<file path="config.mk">
export PLATFORM = asap7
export DESIGN_NAME = axi_stream_packet_framer
export DESIGN_NICKNAME = d
export VERILOG_FILES = /design/src/rtl/axi_stream_packet_framer.sv
export SDC_FILE = /design/constraint.sdc
export NUM_CORES = 1
export LEC_CHECK = 0
export BUFFER_PORTS_ARGS = -buffer_cell BUFx4_ASAP7_75t_R
export CAP_MARGIN = 5
export CORE_MARGIN = 1
export CORE_UTILIZATION = 30
export CORNER = BC
export CTS_CLUSTER_SIZE = 28
export DETAILED_ROUTE_END_ITERATION = 8
export GPL_ROUTABILITY_DRIVEN = 0
export PLACE_DENSITY = 0.5
export SYNTH_ARGS = -nofsm -noshare
export SYNTH_HDL_FRONTEND = slang
export SYNTH_SLANG_ARGS = --single-unit
</file>
<file path="constraint.sdc">
# times in ps, capacitances in fF
create_clock -name aclk -period 450 [get_ports aclk]
set_input_delay 90 -clock aclk [delete_from_list [all_inputs] [get_ports aclk]]
set_output_delay 90 -clock aclk [all_outputs]
set_load 2 [all_outputs]
</file>
<file path="src/rtl/axi_stream_packet_framer.sv">
// axi_stream_packet_framer: rebuilds AXI-stream packet boundaries from a
// length-descriptor stream. Each accepted descriptor (length-1, cdata)
// passes that many beats of the unframed input through, flagging tlast on
// the final beat and holding cdata for the packet.
// Optional feature macro: AXI_PACKET_FRAMER_LEN_CHECK_EN (compares the
// upstream s_axis_tlast with the generated tlast and sets sticky len_err).
module axi_stream_packet_framer #(
  parameter int DSIZE = 24,
  parameter int CSIZE = 1,
  parameter int LSIZE = 16
) (
  input  logic             aclk,
  input  logic             aresetn,
  input  logic             len_tvalid,
  output logic             len_tready,
  input  logic [LSIZE-1:0] len_tdata,
  input  logic [CSIZE-1:0] in_cdata,
  input  logic             s_axis_tvalid,
  output logic             s_axis_tready,
  input  logic [DSIZE-1:0] s_axis_tdata,
  input  logic             s_axis_tlast,
  output logic             m_axis_tvalid,
  input  logic             m_axis_tready,
  output logic [DSIZE-1:0] m_axis_tdata,
  output logic             m_axis_tlast,
  output logic [CSIZE-1:0] out_cdata,
  output logic             len_err
);

  typedef enum logic {IDLE, STREAM} state_t;

  state_t           state, state_nxt;
  logic [LSIZE-1:0] len_q, len_q_nxt;
  logic [LSIZE-1:0] cnt, cnt_nxt;
  logic [CSIZE-1:0] cdata_nxt;
  logic             in_stream;
  logic             out_hs, last_hs, len_hs;

  // Data path is a gated pass-through; everything is held off while in reset
  // so a mid-packet reset cannot leak a beat or a tlast.
  assign in_stream     = aresetn && (state == STREAM);
  assign m_axis_tdata  = s_axis_tdata;
  assign m_axis_tvalid = in_stream && s_axis_tvalid;
  assign s_axis_tready = in_stream && m_axis_tready;
  assign m_axis_tlast  = in_stream && (cnt == len_q);
  assign out_hs        = m_axis_tvalid && m_axis_tready;
  assign last_hs       = out_hs && m_axis_tlast;
  // Accepting the next descriptor on the last beat keeps packets back to back.
  assign len_tready    = aresetn && ((state == IDLE) || last_hs);
  assign len_hs        = len_tvalid && len_tready;

  // State, beat counter, captured length and control data.
  always_ff @(posedge aclk) begin
    if (!aresetn) begin
      state     <= IDLE;
      cnt       <= '0;
      len_q     <= '0;
      out_cdata <= '0;
    end else begin
      state     <= state_nxt;
      cnt       <= cnt_nxt;
      len_q     <= len_q_nxt;
      out_cdata <= cdata_nxt;
    end
  end

  // Next-state: start a packet on a descriptor, count beats, chain or stop
  // on the last beat.
  always_comb begin
    state_nxt = state;
    cnt_nxt   = cnt;
    len_q_nxt = len_q;
    cdata_nxt = out_cdata;
    unique case (state)
      IDLE: begin
        if (len_hs) begin
          state_nxt = STREAM;
          cnt_nxt   = '0;
          len_q_nxt = len_tdata;
          cdata_nxt = in_cdata;
        end
      end
      STREAM: begin
        if (last_hs) begin
          if (len_hs) begin
            cnt_nxt   = '0;
            len_q_nxt = len_tdata;
            cdata_nxt = in_cdata;
          end else begin
            state_nxt = IDLE;
          end
        end else if (out_hs) begin
          cnt_nxt = cnt + 1'b1;
        end
      end
      default: state_nxt = IDLE;
    endcase
  end

`ifdef AXI_PACKET_FRAMER_LEN_CHECK_EN
  // Sticky flag: upstream boundary disagrees with the descriptor framing.
  always_ff @(posedge aclk) begin
    if (!aresetn)
      len_err <= 1'b0;
    else if (out_hs && (s_axis_tlast != m_axis_tlast))
      len_err <= 1'b1;
  end
`else
  logic unused_tlast;
  assign unused_tlast = s_axis_tlast;
  assign len_err      = 1'b0;
`endif

endmodule

</file>
* After elaboration in Yosys (flattened, before gate mapping)
Cells that the tools add are included.
** Storage, ports and cells
- Bits of input ports :: 47
- Output and inout bits :: 30
- Flip-flop bits (word level) :: 34
- Word-level logic and storage cells :: 31
** Operators by class
- Equality and inequality tests :: 3
- $add $sub $neg :: 1
- Muxes and demuxes :: 13
- Reduce and logical (&&, ||, !) cells :: 9
- Bitwise gates (word level) :: 1
** Operators by type and width (count)
- 16-bit 2-to-1 mux :: 5
- 16-bit case mux with 2 select lines :: 2
- 16-bit by 1-bit adder with 16-bit output (second input constant) :: 1
- 16-bit == test :: 1
- 1-bit logical AND :: 8
- 1-bit 2-to-1 mux :: 4
- 1-bit case mux with 2 select lines :: 2
- 3-bit by 1-bit inequality test with 1-bit output (second input constant) :: 1
- 2-bit by 1-bit inequality test with 1-bit output (second input constant) :: 1
- 1-bit logical OR :: 1
- 1-bit NOT :: 1

* Logic depth before layout (Yosys ltp)
Gate-level depths: netlist of the first run.
- Word-level depth :: 10
- Gate-level depth with buffers :: 9
- Depth with buffers taken out :: 6

* Least setup slack after synthesis of the first run
OpenSTA, ideal clock, no wires.
- Path type :: register -> output
- From :: register cnt[8]
- To :: output len_tready
- Data required time :: 360.0 ps
- Buffers on the path :: 1
- Path slack :: 175.9 ps
- Cell stages (with the launch flop) :: 7
- Data arrival time :: 184.1 ps
- Cell sequence :: DFFHQNx1 > XOR2x2 > OR4x1 > NOR2x1 > AO31x2 > BUFx3 > AND3x1
** Between the ends
- Cells in the longest elaborated chain, start to end :: 5
** Ends and longest elaborated chain
- start: declaration :: RTL line 34 : logic [LSIZE-1:0] cnt, cnt_nxt;
- start signal: assignment :: RTL line 61 : cnt <= cnt_nxt;
- 16-bit == test :: RTL line 45 : assign m_axis_tlast = in_stream && (cnt == len_q);
- 1-bit logical AND :: RTL line 45
- 1-bit logical AND :: RTL line 47 : assign last_hs = out_hs && m_axis_tlast;
- 1-bit logical OR :: RTL line 49 : assign len_tready = aresetn && ((state == IDLE) || last_hs);
- 1-bit logical AND :: RTL line 49
- end: declaration :: RTL line 15 : output logic len_tready,
Every way passes these cells.

* Worst setup path in the final report of the first run
Same ends and word-level chain as after synthesis.

==> run summary, run 1 <==
Summed over all cells, the static leakage comes to 0.0235 uW. The logs give 2178 for the number of global-route vias before repair and 36.9 um2 for the design area. Entering global routing, the biggest net connects 34 pins. The tools report the number of max-cap violations as 0. Register bit count reported by yosys: 34. For the total iterations of the first detailed-routing run, the log shows 5. Summed over all failing endpoints, the final setup total negative slack is 0 ps. The count of nets left with antenna violations once routing finished came out at 0. Of the cells placed in the final design, the portion with a size suffix greater than 1 is 38.4%. The number of gates resized after CTS came out at 0. The tools report the count of synthesis-stage warnings from yosys as 1. The clock period minus final worst setup slack came out at 376 ps.

The initial standard-cell utilization of the core came out at 30.5%. The final critical path takes up 83.6% of the cycle. For this design, the slowest cell found on the critical path is DFFHQNx1_ASAP7_75t_R. The path class of the tightest hold or removal check is reg2reg. The logs give 0 for the number of hold violations in the final report and 40 ps for the clock insertion delay at the later pin of the skew report.

The clock input transition at the sequential cells of the worst setup and hold paths works out to 27 ps. The number of clock buffers added by TritonCTS is 5. For the number of H-tree branching levels, the log shows 2. The floorplan step set the die height to 12.6 um.

The flow ran to the end, and the final reports show no timing, DRC or antenna violations. The number of library cell types mapped by synthesis was 35. The worst setup path is captured at an output port. Data on the critical path is required at its endpoint by 360 ps. For this run, the slowest stage of the critical path takes 59 ps. The critical path buffer and inverter count works out to 1. For this design the ratio of total power to cell area is 8410 nW/um2. In this run the number of cells on the critical path is 6.

The number of primary I/O pins was 77. TritonCTS built the clock tree. Top flip-flop cell by instance count after synthesis: DFFHQNx1_ASAP7_75t_R. For the worst flop-to-flop path, the logic depth is 6. The wire length of the first global-routing pass came out at 1.10 mm. In this run the post-CTS setup repair buffer count came out at 0. The tree built by TritonCTS fans out to 34 sinks.

The count of cells in the finished layout, fillers not included, comes to 354. Number of placed instances with taps included: 346. Static timing analysis puts the maximum clock frequency at 2.66 GHz. Share of async-settable or async-resettable flops after synthesis: 0%. The final setup violation count was 0. The type of element launching the critical path is a flip-flop.

The library cell used as clock root buffer is BUFx2_ASAP7_75t_R. Broken down by cell family, the worst path's largest delay share belongs to simple AND/OR/NAND/NOR gates. The count of routing violations after the opening detailed-route iteration was 73. At the worst endpoint, the arrival time is 286 ps. The depth of the worst hold-timing path was 2. The type of the worst setup path is reg2out.

At the placement stage, the worst setup path has a slack of 127 ps. The cell area after synthesis is 34.0 um2. The clock passes through at most 2 buffers.

The worst path meets setup with 73.7 ps of slack. Measured along the x axis, the die boundary spans 12.6 um. In this run the tool buffered the top-level ports with 26 buffer cells. After technology mapping, the gate count stands at 282.

The tools report the placed wire-length estimate as 512 um. In the final design database the tool counted 322 nets. The remaining global-route overflow was 0.

Walking the worst path, the cells encountered are XOR2x2 -> OR4x1 -> NOR2x1 -> AO31x2 -> AND3x1 -> BUFx4. When the netlist entered floorplanning its net count stood at 329. The post-cts hold buffer count came out at 0. The relative max-transition margin came out at 64.7%. VDD sags by at most 3.19 mV. Setup repair after global routing left no endpoint under its margin. Global routing used 5.38% of the available tracks. The area after detailed placement was 35.7 um2; the part of the Yosys area used for sequential elements was 29.1%. In this run the standard cell core region covers 111 um2. In the routed design, unresolved DRC markers number 0. The detail-routed net length per standard cell came out at 2.00 um. The final layout contains routed wiring with a total length of 707 um. The area growth from synthesis to layout is 8.36%. The top fanout value on the critical path is 30. The logs give 0 for the number of diodes and 2371 for the total via count in the routed design. The average size of a mapped cell works out to 0.121 um2.

For the pin with the worst max-slew slack, the measured transition is 113 ps. Number of vias per cell: 6.70. The number of pins with negative max-slew slack in the final report came out at 0. The final setup skew is 3.57 ps, and the area enclosed by the die boundary is 160 um2.

Row generation in the floorplan step produced 39 rows.
report_power, final:
group | internal [uW] | total, uW | switching (uW) | leakage (uW)
combinational | 33.5 | 74.4 | 40.9 | 0.0169
sequential | 121 | 126 | 4.84 | 0.00557
clock | 64.8 | 109 | 44.3 | 0.000989
registers in the layout, summed over array words and instances (netlist names):
register and flops:
cnt 16, len_q 16, out_cdata 1, state 1
final cells by class:
class | count | area [um2]
fill | 540 | 74.6
multi-input combinational | 186 | 19.9
sequential | 34 | 9.91
timing repair buffer | 27 | 2.74
tap | 78 | 2.27
clock buffer | 8 | 1.15
inverter | 20 | 0.875
tie | 1 | 0.0437
placed cells by master (no fill, tap or decap), drive strengths merged:
cell and n:
OA21 10, XOR2 12, NAND2 4, OA31 3, OR4 9, NOR3 2, AO211 2, AND2 18
AO22 3, OAI21 6, NAND3 1, AO221 2, AND3 26, OAI22 1, OR5 3, AO32 6
TIELO 1, BUF 35, INV 20, AO21 25, DFFHQN 34, AO31 1, OR2 4, AND4 10
NOR2 25, AND5 1, OA211 1, OR3 11
worst min-delay path, cell delays in order, from the launching register on:
cell                  delay (ps)
DFFHQNx1_ASAP7_75t_R          44
OAI21x1_ASAP7_75t_R            7
AND4x1_ASAP7_75t_R            13
cells by family after synthesis:
kind of cell / after synthesis / synth area share, %
xor gates and xnor gates: 12 / 5.74
DFF: 34 / 29.1
buffers and inverters: 61 / 12.3
other: 1 / 0.129
and+or+nand+nor: 114 / 31.5
AOI/OAI and AO/OA: 60 / 21.1
through the flow:
step / hold slack, ps / total power [uW] / utilization (%)
after floorplan: 47.5 / 201 / -
after global placement: 48.7 / 205 / 32.0
after detailed placement: 49.5 / 206 / 32.0
after CTS: 50.5 / 311 / 33.1
after global routing: 52.6 / 319 / 33.1
final: 50.5 / 310 / 33.1
final timing paths:
kind                            startpoint    endpoint  slack, ps
worst min-delay path               cnt[15]     cnt[15]         51
worst max-delay path                cnt[8]  len_tready         74
worst min register to register     cnt[15]     cnt[15]         51
worst max register to register      cnt[8]     cnt[15]        175
cell usage after synthesis, types with 4 or more instances:
library cell	instances	area share, %
XOR2x2_ASAP7_75t_R	10	4.7
AO21x1_ASAP7_75t_R	7	1.8
NOR2x1_ASAP7_75t_R	25	6.4
BUFx6f_ASAP7_75t_R	4	1.7
OR3x1_ASAP7_75t_R	11	2.8
OR2x2_ASAP7_75t_R	4	1.0
AO32x1_ASAP7_75t_R	6	2.1
INVx1_ASAP7_75t_R	20	2.6
AO21x2_ASAP7_75t_R	18	5.4
OAI21x1_ASAP7_75t_R	6	2.1
OA21x2_ASAP7_75t_R	10	3.0
AND4x1_ASAP7_75t_R	9	2.7
AND2x2_ASAP7_75t_R	18	4.6
OR4x1_ASAP7_75t_R	9	2.7
BUFx2_ASAP7_75t_R	34	7.3
AND3x1_ASAP7_75t_R	25	6.4
DFFHQNx1_ASAP7_75t_R	34	29
layer usage:
metal	wire, um	GRT usage (%)	vias to the layer above
M1	-	-	942
M2	325	13.4	1276
M3	303	9.25	90
M4	55	2.18	49
M5	21	1.52	14
M6	1	0.271	0
M7	0	0	-
(Power assumes the default switching activity.)
==> run 2, diff against run 1 <==
- clock period: 450 -> 369 ps (I/O delays scaled with it)
==> run summary, run 2 (synthesized netlist as in run 1, its figures left out) <==
The flow ran to the end, and the final reports show no timing, DRC or antenna violations. The clock group share of total power is 24.5% (was 35.2%). The number of primary I/O pins was 77 (unchanged). The number of clock sinks was 34 (unchanged).

The number of placed instances with taps included is 348 (was 346). Most frequent cells in the layout: DFFHQNx1_ASAP7_75t_R, BUFx4_ASAP7_75t_R, AND3x1_ASAP7_75t_R, NOR2x1_ASAP7_75t_R, INVx1_ASAP7_75t_R (unchanged). TritonCTS built the clock tree.

Clock input transition at the sequential cells of the worst setup and hold paths: 27 ps (about the same). The area after detailed placement was 35.9 um2 (was 35.7 um2); the number of vias per cell was 6.71 (was 6.70). The number of global-route vias before repair is 2252 (was 2178).

The count of input and output buffers works out to 26 (unchanged). The leading cell type in the layout, fill and taps excluded was DFFHQNx1_ASAP7_75t_R (unchanged). The proportion of layout cells with a drive suffix above 1 was 38.8% (was 38.4%); the switching fraction of total power was 33.1% (was 29.0%).

For the length of routed M3 wiring, the log shows 303 um (unchanged). The run gives 0 (unchanged) as the post-cts hold buffer count. Cell internal power dissipation: 218 uW (was 220 uW).

The remaining antenna violation count is 0 (unchanged), and the number of pins with negative max-slew slack in the final report is 0 (unchanged). The number of diodes is 0 (unchanged), and the die height is 12.6 um (unchanged). The run gives 0 ps (unchanged) as the post-route setup TNS. The clock period minus final worst setup slack was 322 ps. The tools report the capturing element type of the critical path as an output port (unchanged). The run gives 249 ps (was 286 ps) as the critical path arrival. The tools report the core area as 111 um2 (unchanged).

The worst hold-check slack was 50.1 ps (was 50.5 ps); the final setup skew was 3.75 ps (was 3.57 ps). Critical register-to-register path startpoint: cnt[8] (unchanged). The number of hold violations in the final report is 0 (unchanged). The logs give 0 (unchanged) for the number of gates resized after CTS and 160 um2 (unchanged) for the area enclosed by the die boundary. The clock buffer count from CTS came out at 5 (unchanged).

For the number of H-tree branching levels, the log shows 2 (unchanged). For the post-CTS setup repair buffer count, the log shows 0 (unchanged). The largest net degree at the start of global routing is 34 (unchanged), and the fraction of power consumed by sequential logic is 47.3% (was 40.8%). The run gives 98 ps (was 175 ps) as the setup slack of the worst register-to-register path. Top Registers: cnt x16, len_q x16 (unchanged).

The top fanout value on the critical path works out to 10 (was 30). The net total in the final layout is 324 (was 322), and the total wire length after detailed routing is 697 um (was 707 um). The remaining global-route overflow was 0 (unchanged). Setup repair after global routing left no endpoint under its margin. The buffer levels on the longest clock path is 2 (unchanged). The clock insertion delay at the later pin of the skew report was 39 ps (was 40 ps). The count of routing violations after the opening detailed-route iteration came out at 62 (was 73). The maximum vdd drop is 2.14 mV (was 3.19 mV), and the detail-routed net length per standard cell is 1.96 um (was 2.00 um). Final setup violation count: 0 (unchanged). Type of element launching the critical path: a flip-flop (unchanged). Final non-filler cell total: 356 (was 354).

The horizontal die dimension was 12.6 um (unchanged); the depth of the worst hold-timing path was 2 (unchanged). The logs give 36.5 um2 (was 36.9 um2) for the design area and 525 um (was 512 um) for the placed wire-length estimate. The portion of the clock cycle consumed by the worst path in the final layout came out at 87.4%. Static timing analysis puts the maximum clock frequency at 3.10 GHz. The data required time of the critical path was 295 ps (was 360 ps); the wire length of the first global-routing pass was 1.11 mm (was 1.10 mm). Total power: 326 uW (was 310 uW). Routed length on M2: 325 um (unchanged). End of the worst register-to-register path: cnt[10] (was cnt[15]). The tools report the leakage power of the design as 0.0230 uW (was 0.0235 uW).

The type of the worst setup path is reg2out (unchanged). The run gives 4 (was 5) as the total iterations of the first detailed-routing run. Power per unit of standard cell area: 8920 nW/um2 (was 8410 nW/um2). For the number of max-cap violations, the log shows 0 (unchanged).

For the DRC violations left, the log shows 0 (unchanged). The run gives 75.3% (was 64.7%) as the relative max-transition margin. The start point of the worst hold path was cnt[15] (unchanged). Class of the tightest hold or removal check: reg2reg (unchanged). The row count was 39 (unchanged). The area growth from synthesis to layout came out at 7.33% (was 8.36%).

The tools report the power dissipated by switching net loads as 108 uW (was 90.0 uW). Library cell used as clock root buffer: BUFx2_ASAP7_75t_R (unchanged). The total M4 wirelength after detailed routing is 47 um (was 55 um). Total via count in the routed design: 2389 (was 2371). The slew at the pin closest to its max-slew limit was 79.0 ps (was 113 ps); the initial standard-cell utilization of the core was 30.5% (unchanged). Endpoint of the worst hold path: cnt[15] (unchanged). The number of cells traversed by the worst register-to-register path is 7 (was 6). The fraction of power consumed by combinational cells is 28.2% (was 24.0%).

Global routing usage summed across all routing layers: 5.33% (was 5.38%).
==> run 2: cell types whose count changed in the layout (fill, tap and decap cells not counted) <==
| cell | change |
|---|---|
| BUFx12_ASAP7_75t_R | -1 |
| BUFx3_ASAP7_75t_R | +2 |
| INVx3_ASAP7_75t_R | +2 |
| BUFx24_ASAP7_75t_R | -1 |
==> run 2: through the flow <==
step | setup WS, ps | util [%]
global route | 37.7 | 32.8
CTS | 46.3 | 32.8
finish | 46.5 | 32.8
global placement | 88.5 | 32.2
detailed placement | 89.2 | 32.2
floorplan | 111 | -
==> run 2: power groups by stage <==
stage	clock, uW	sequential [uW]	combinational, uW
2_1_floorplan	0	158	86.6
3_3_place_gp	0	160	92.0
3_5_place_dp	0	160	92.3
4_1_cts	81.8	154	92.3
5_1_grt	87.1	155	95.8
6_report	79.7	154	91.9
==> run 2: cell type report <==
cell class / count / area [um2]
fillers: 558 / 74.9
multi-input cells: 186 / 19.9
flip-flops and latches: 34 / 9.91
repair buffers: 29 / 2.92
well taps: 78 / 2.27
inverters: 20 / 0.875
clock buffers: 6 / 0.481
clock inverters: 2 / 0.146
tie cells: 1 / 0.0437
==> run 2: how the worst max path moves through the flow <==
| stage | startpoint | end | slack [ps] | cells after the start |
|---|---|---|---|---|
| detailed placement | aresetn | len_tready | 89 | 5 |
| floorplan | cnt[8] | len_tready | 111 | 6 |
| finish | cnt[8] | len_tready | 47 | 6 |
| CTS | cnt[8] | len_tready | 46 | 6 |
| global placement | aresetn | len_tready | 89 | 5 |
| global route | cnt[8] | len_tready | 38 | 6 |
==> run 2: routing by layer <==
metal	track usage (%)	vias up	share of wire, %
M7	0	-	0
M6	0.271	0	0.14
M5	1.37	12	2.9
M4	2.04	49	6.7
M3	9.51	90	43
M2	13.1	1292	47
M1	-	946	-
==> run 2: critical path: stages (launching register included) <==
cell and delay (ps):
DFFHQNx1_ASAP7_75t_R 59, XOR2x2_ASAP7_75t_R 29, OR4x1_ASAP7_75t_R 30, NOR2x1_ASAP7_75t_R 18, AO31x2_ASAP7_75t_R 31, AND3x1_ASAP7_75t_R 22
BUFx4_ASAP7_75t_R 19
==> run 3, diff against run 2 <==
- CORE_UTILIZATION: 30 -> 45
- PLACE_DENSITY: 0.5 -> 0.69
==> run summary, run 3 (synthesized netlist as in run 1, its figures left out) <==
The relative max-transition margin came out at 67.1% (was 75.3%). Buffer levels on the longest clock path: 2 (unchanged). For the fraction of power consumed by sequential logic, the log shows 47.5% (was 47.3%). The data required time of the critical path came out at 295 ps (about the same). The clock input transition at the sequential cells of the worst setup and hold paths is 26 ps (was 27 ps), and the number of gates resized after CTS is 0 (unchanged). For the count of routing violations after the opening detailed-route iteration, the log shows 51 (was 62).

The clock insertion delay at the later pin of the skew report was 39 ps (about the same). The tools report the fraction of power consumed by combinational cells as 27.9% (was 28.2%). The logs give 47.0% (was 30.5%) for the initial standard-cell utilization of the core and 471 um (was 525 um) for the placed wire-length estimate.

For the fraction of M2 tracks used by global routing, the log shows 15.7% (was 13.1%). The die height is 10.7 um (was 12.6 um). The run gives 3.30 ps (was 3.75 ps) as the final setup skew. The number of clock sinks was 34 (unchanged). The total via count in the routed design is 2362 (was 2389), and the switching fraction of total power is 32.9% (was 33.1%). The M3 routing resource usage after global routing came out at 12.7% (was 9.51%). The global routing usage summed across all routing layers is 6.86% (was 5.33%), and the remaining global-route overflow is 0 (unchanged). The detail-routed net length per standard cell came out at 1.86 um (was 1.96 um). Net total in the final layout: 323 (was 324). The logs give 34 (unchanged) for the largest net degree at the start of global routing and 24.6% (was 24.5%) for the clock group share of total power. The number of primary I/O pins was 77 (unchanged); the worst hold-check slack was 50.2 ps (was 50.1 ps). The clock buffer count from CTS was 5 (unchanged); the area enclosed by the die boundary was 114 um2 (was 160 um2). Number of cells traversed by the worst register-to-register path: 7 (unchanged).

The core area came out at 72.3 um2 (was 111 um2). The number of hold violations in the final report is 0 (unchanged). The run gives 107 uW (was 108 uW) as the power dissipated by switching net loads.

For the number of diodes, the log shows 0 (unchanged). The slew at the pin closest to its max-slew limit came out at 105 ps (was 79.0 ps). For the wire length of the first global-routing pass, the log shows 980 um (was 1.11 mm). The run finished with clean final reports. Number of max-cap violations: 0 (unchanged). Portion of the clock cycle consumed by the worst path in the final layout: 88.1% (was 87.4%).

Cell-by-cell trace of the critical path: XOR2x2 -> OR4x1 -> NOR2x1 -> AO31x2 -> AND3x1 -> BUFx4 (unchanged). The run gives 2 (unchanged) as the number of H-tree branching levels. The delay of the slowest critical-path stage was 57 ps (was 59 ps). The run gives 2132 (was 2252) as the number of global-route vias before repair. The number of pins with negative max-slew slack in the final report was 0 (unchanged); the top fanout value on the critical path was 12 (was 10). The area growth from synthesis to layout is 5.70% (was 7.33%). The count of input and output buffers is 26 (unchanged). The routing usage on M4 came out at 3.03% (was 2.04%). The library cell used as clock root buffer is BUFx2_ASAP7_75t_R (unchanged).

The clock period minus final worst setup slack was 325 ps (was 322 ps). The power per unit of standard cell area came out at 9030 nW/um2 (was 8920 nW/um2). For the worst setup slack after layout, the log shows 44.0 ps (was 46.5 ps). The class of the tightest hold or removal check was reg2reg (unchanged). The run gives 251 ps (was 249 ps) as the critical path arrival. Most frequent cells in the layout: DFFHQNx1_ASAP7_75t_R, BUFx4_ASAP7_75t_R, AND3x1_ASAP7_75t_R, NOR2x1_ASAP7_75t_R, INVx1_ASAP7_75t_R (unchanged). The tools report the critical register-to-register path startpoint as cnt[8] (unchanged).

The leading cell type in the layout, fill and taps excluded was DFFHQNx1_ASAP7_75t_R (unchanged). Top Registers: cnt x16, len_q x16 (unchanged). The run gives 96 ps (was 98 ps) as the setup slack of the worst register-to-register path. The end of the worst register-to-register path was cnt[10] (unchanged). The total iterations of the first detailed-routing run came out at 4 (unchanged). The type of element launching the critical path is a flip-flop (unchanged). The total power was 325 uW (was 326 uW); the highest attainable clock frequency was 3.08 GHz (was 3.10 GHz). TritonCTS built the clock tree.

The logs give 0 (unchanged) for the remaining antenna violation count and 218 uW (about the same) for the cell internal power dissipation. The total wire length after detailed routing came out at 629 um (was 697 um). The worst setup slack before clock tree synthesis came out at 90.7 ps (was 89.2 ps). The layer with the highest usage was M2 (unchanged). The type of the worst setup path is reg2out (unchanged). For the leakage power of the design, the log shows 0.0230 uW (about the same). The tools report the end point of the critical path as len_tready (unchanged). The proportion of layout cells with a drive suffix above 1 came out at 38.6% (was 38.8%).

The run gives 0 (unchanged) as the post-cts hold buffer count. The DRC violations left was 0 (unchanged). The post-route core utilization is 49.7% (was 32.8%), and the post-route setup TNS is 0 ps (unchanged).

Final setup violation count: 0 (unchanged). The maximum vdd drop came out at 2.22 mV (was 2.14 mV). The tools report the worst setup path startpoint as cnt[8] (unchanged). The capturing element type of the critical path was an output port (unchanged).

Setup repair after global routing left no endpoint under its margin. The horizontal die dimension was 10.7 um (was 12.6 um); the post-CTS setup repair buffer count was 0 (unchanged). The number of vias per cell works out to 6.97 (was 6.71).

The tools report the row count as 31 (was 39). Worst-path cell with the longest stage delay: DFFHQNx1_ASAP7_75t_R (unchanged).
==> run 3: stage by stage <==
step | area (um2) | std cells
after global routing | 36.0 | 339
final | 36.0 | 339
after floorplan | 34.0 | 282
after global placement | 35.3 | 331
after detailed placement | 35.3 | 331
after CTS | 36.0 | 339
==> run 3: worst min path at each step <==
stage	start	cells after the start	end	slack (ps)
after detailed placement	cnt[15]	2	cnt[15]	49
after global placement	cnt[15]	2	cnt[15]	49
after CTS	cnt[15]	2	cnt[15]	50
final	cnt[15]	2	cnt[15]	50
after global routing	cnt[15]	2	cnt[15]	53
after floorplan	cnt[15]	2	cnt[15]	47
==> run 3: layout make-up <==
type / instances / area (um2)
Clock buffer: 6 / 0.481
Clock inverter: 2 / 0.146
Fill cell: 383 / 36.4
Inverter: 20 / 0.875
Multi-Input combinational cell: 186 / 19.9
Sequential cell: 34 / 9.91
Tap cell: 62 / 1.81
Tie cell: 1 / 0.0437
Timing Repair Buffer: 28 / 2.83
==> run 3: layer usage <==
metal / routed length, um / up-vias
M3: 278 / 131
M1: - / 943
M4: 73 / 39
M6: 0 / 0
M2: 257 / 1239
M5: 19 / 10
M7: 0 / -
==> run 3: critical path, delay by kind of cell, from the launching register on <==
family	cells	cell delay (ps)
xor gates and xnor gates	1	29
DFF	1	57
AOI/OAI and AO/OA	1	33
buffers and inverters	1	19
and+or+nand+nor	3	71
==> run 3: power by group through the flow <==
stage / clock network [uW] / registers [uW] / logic [uW]
final: 79.9 / 154 / 90.6
after floorplan: 0 / 158 / 86.6
after CTS: 81.0 / 154 / 90.6
after global placement: 0 / 160 / 89.9
after global routing: 84.5 / 154 / 94.1
after detailed placement: 0 / 160 / 90.5
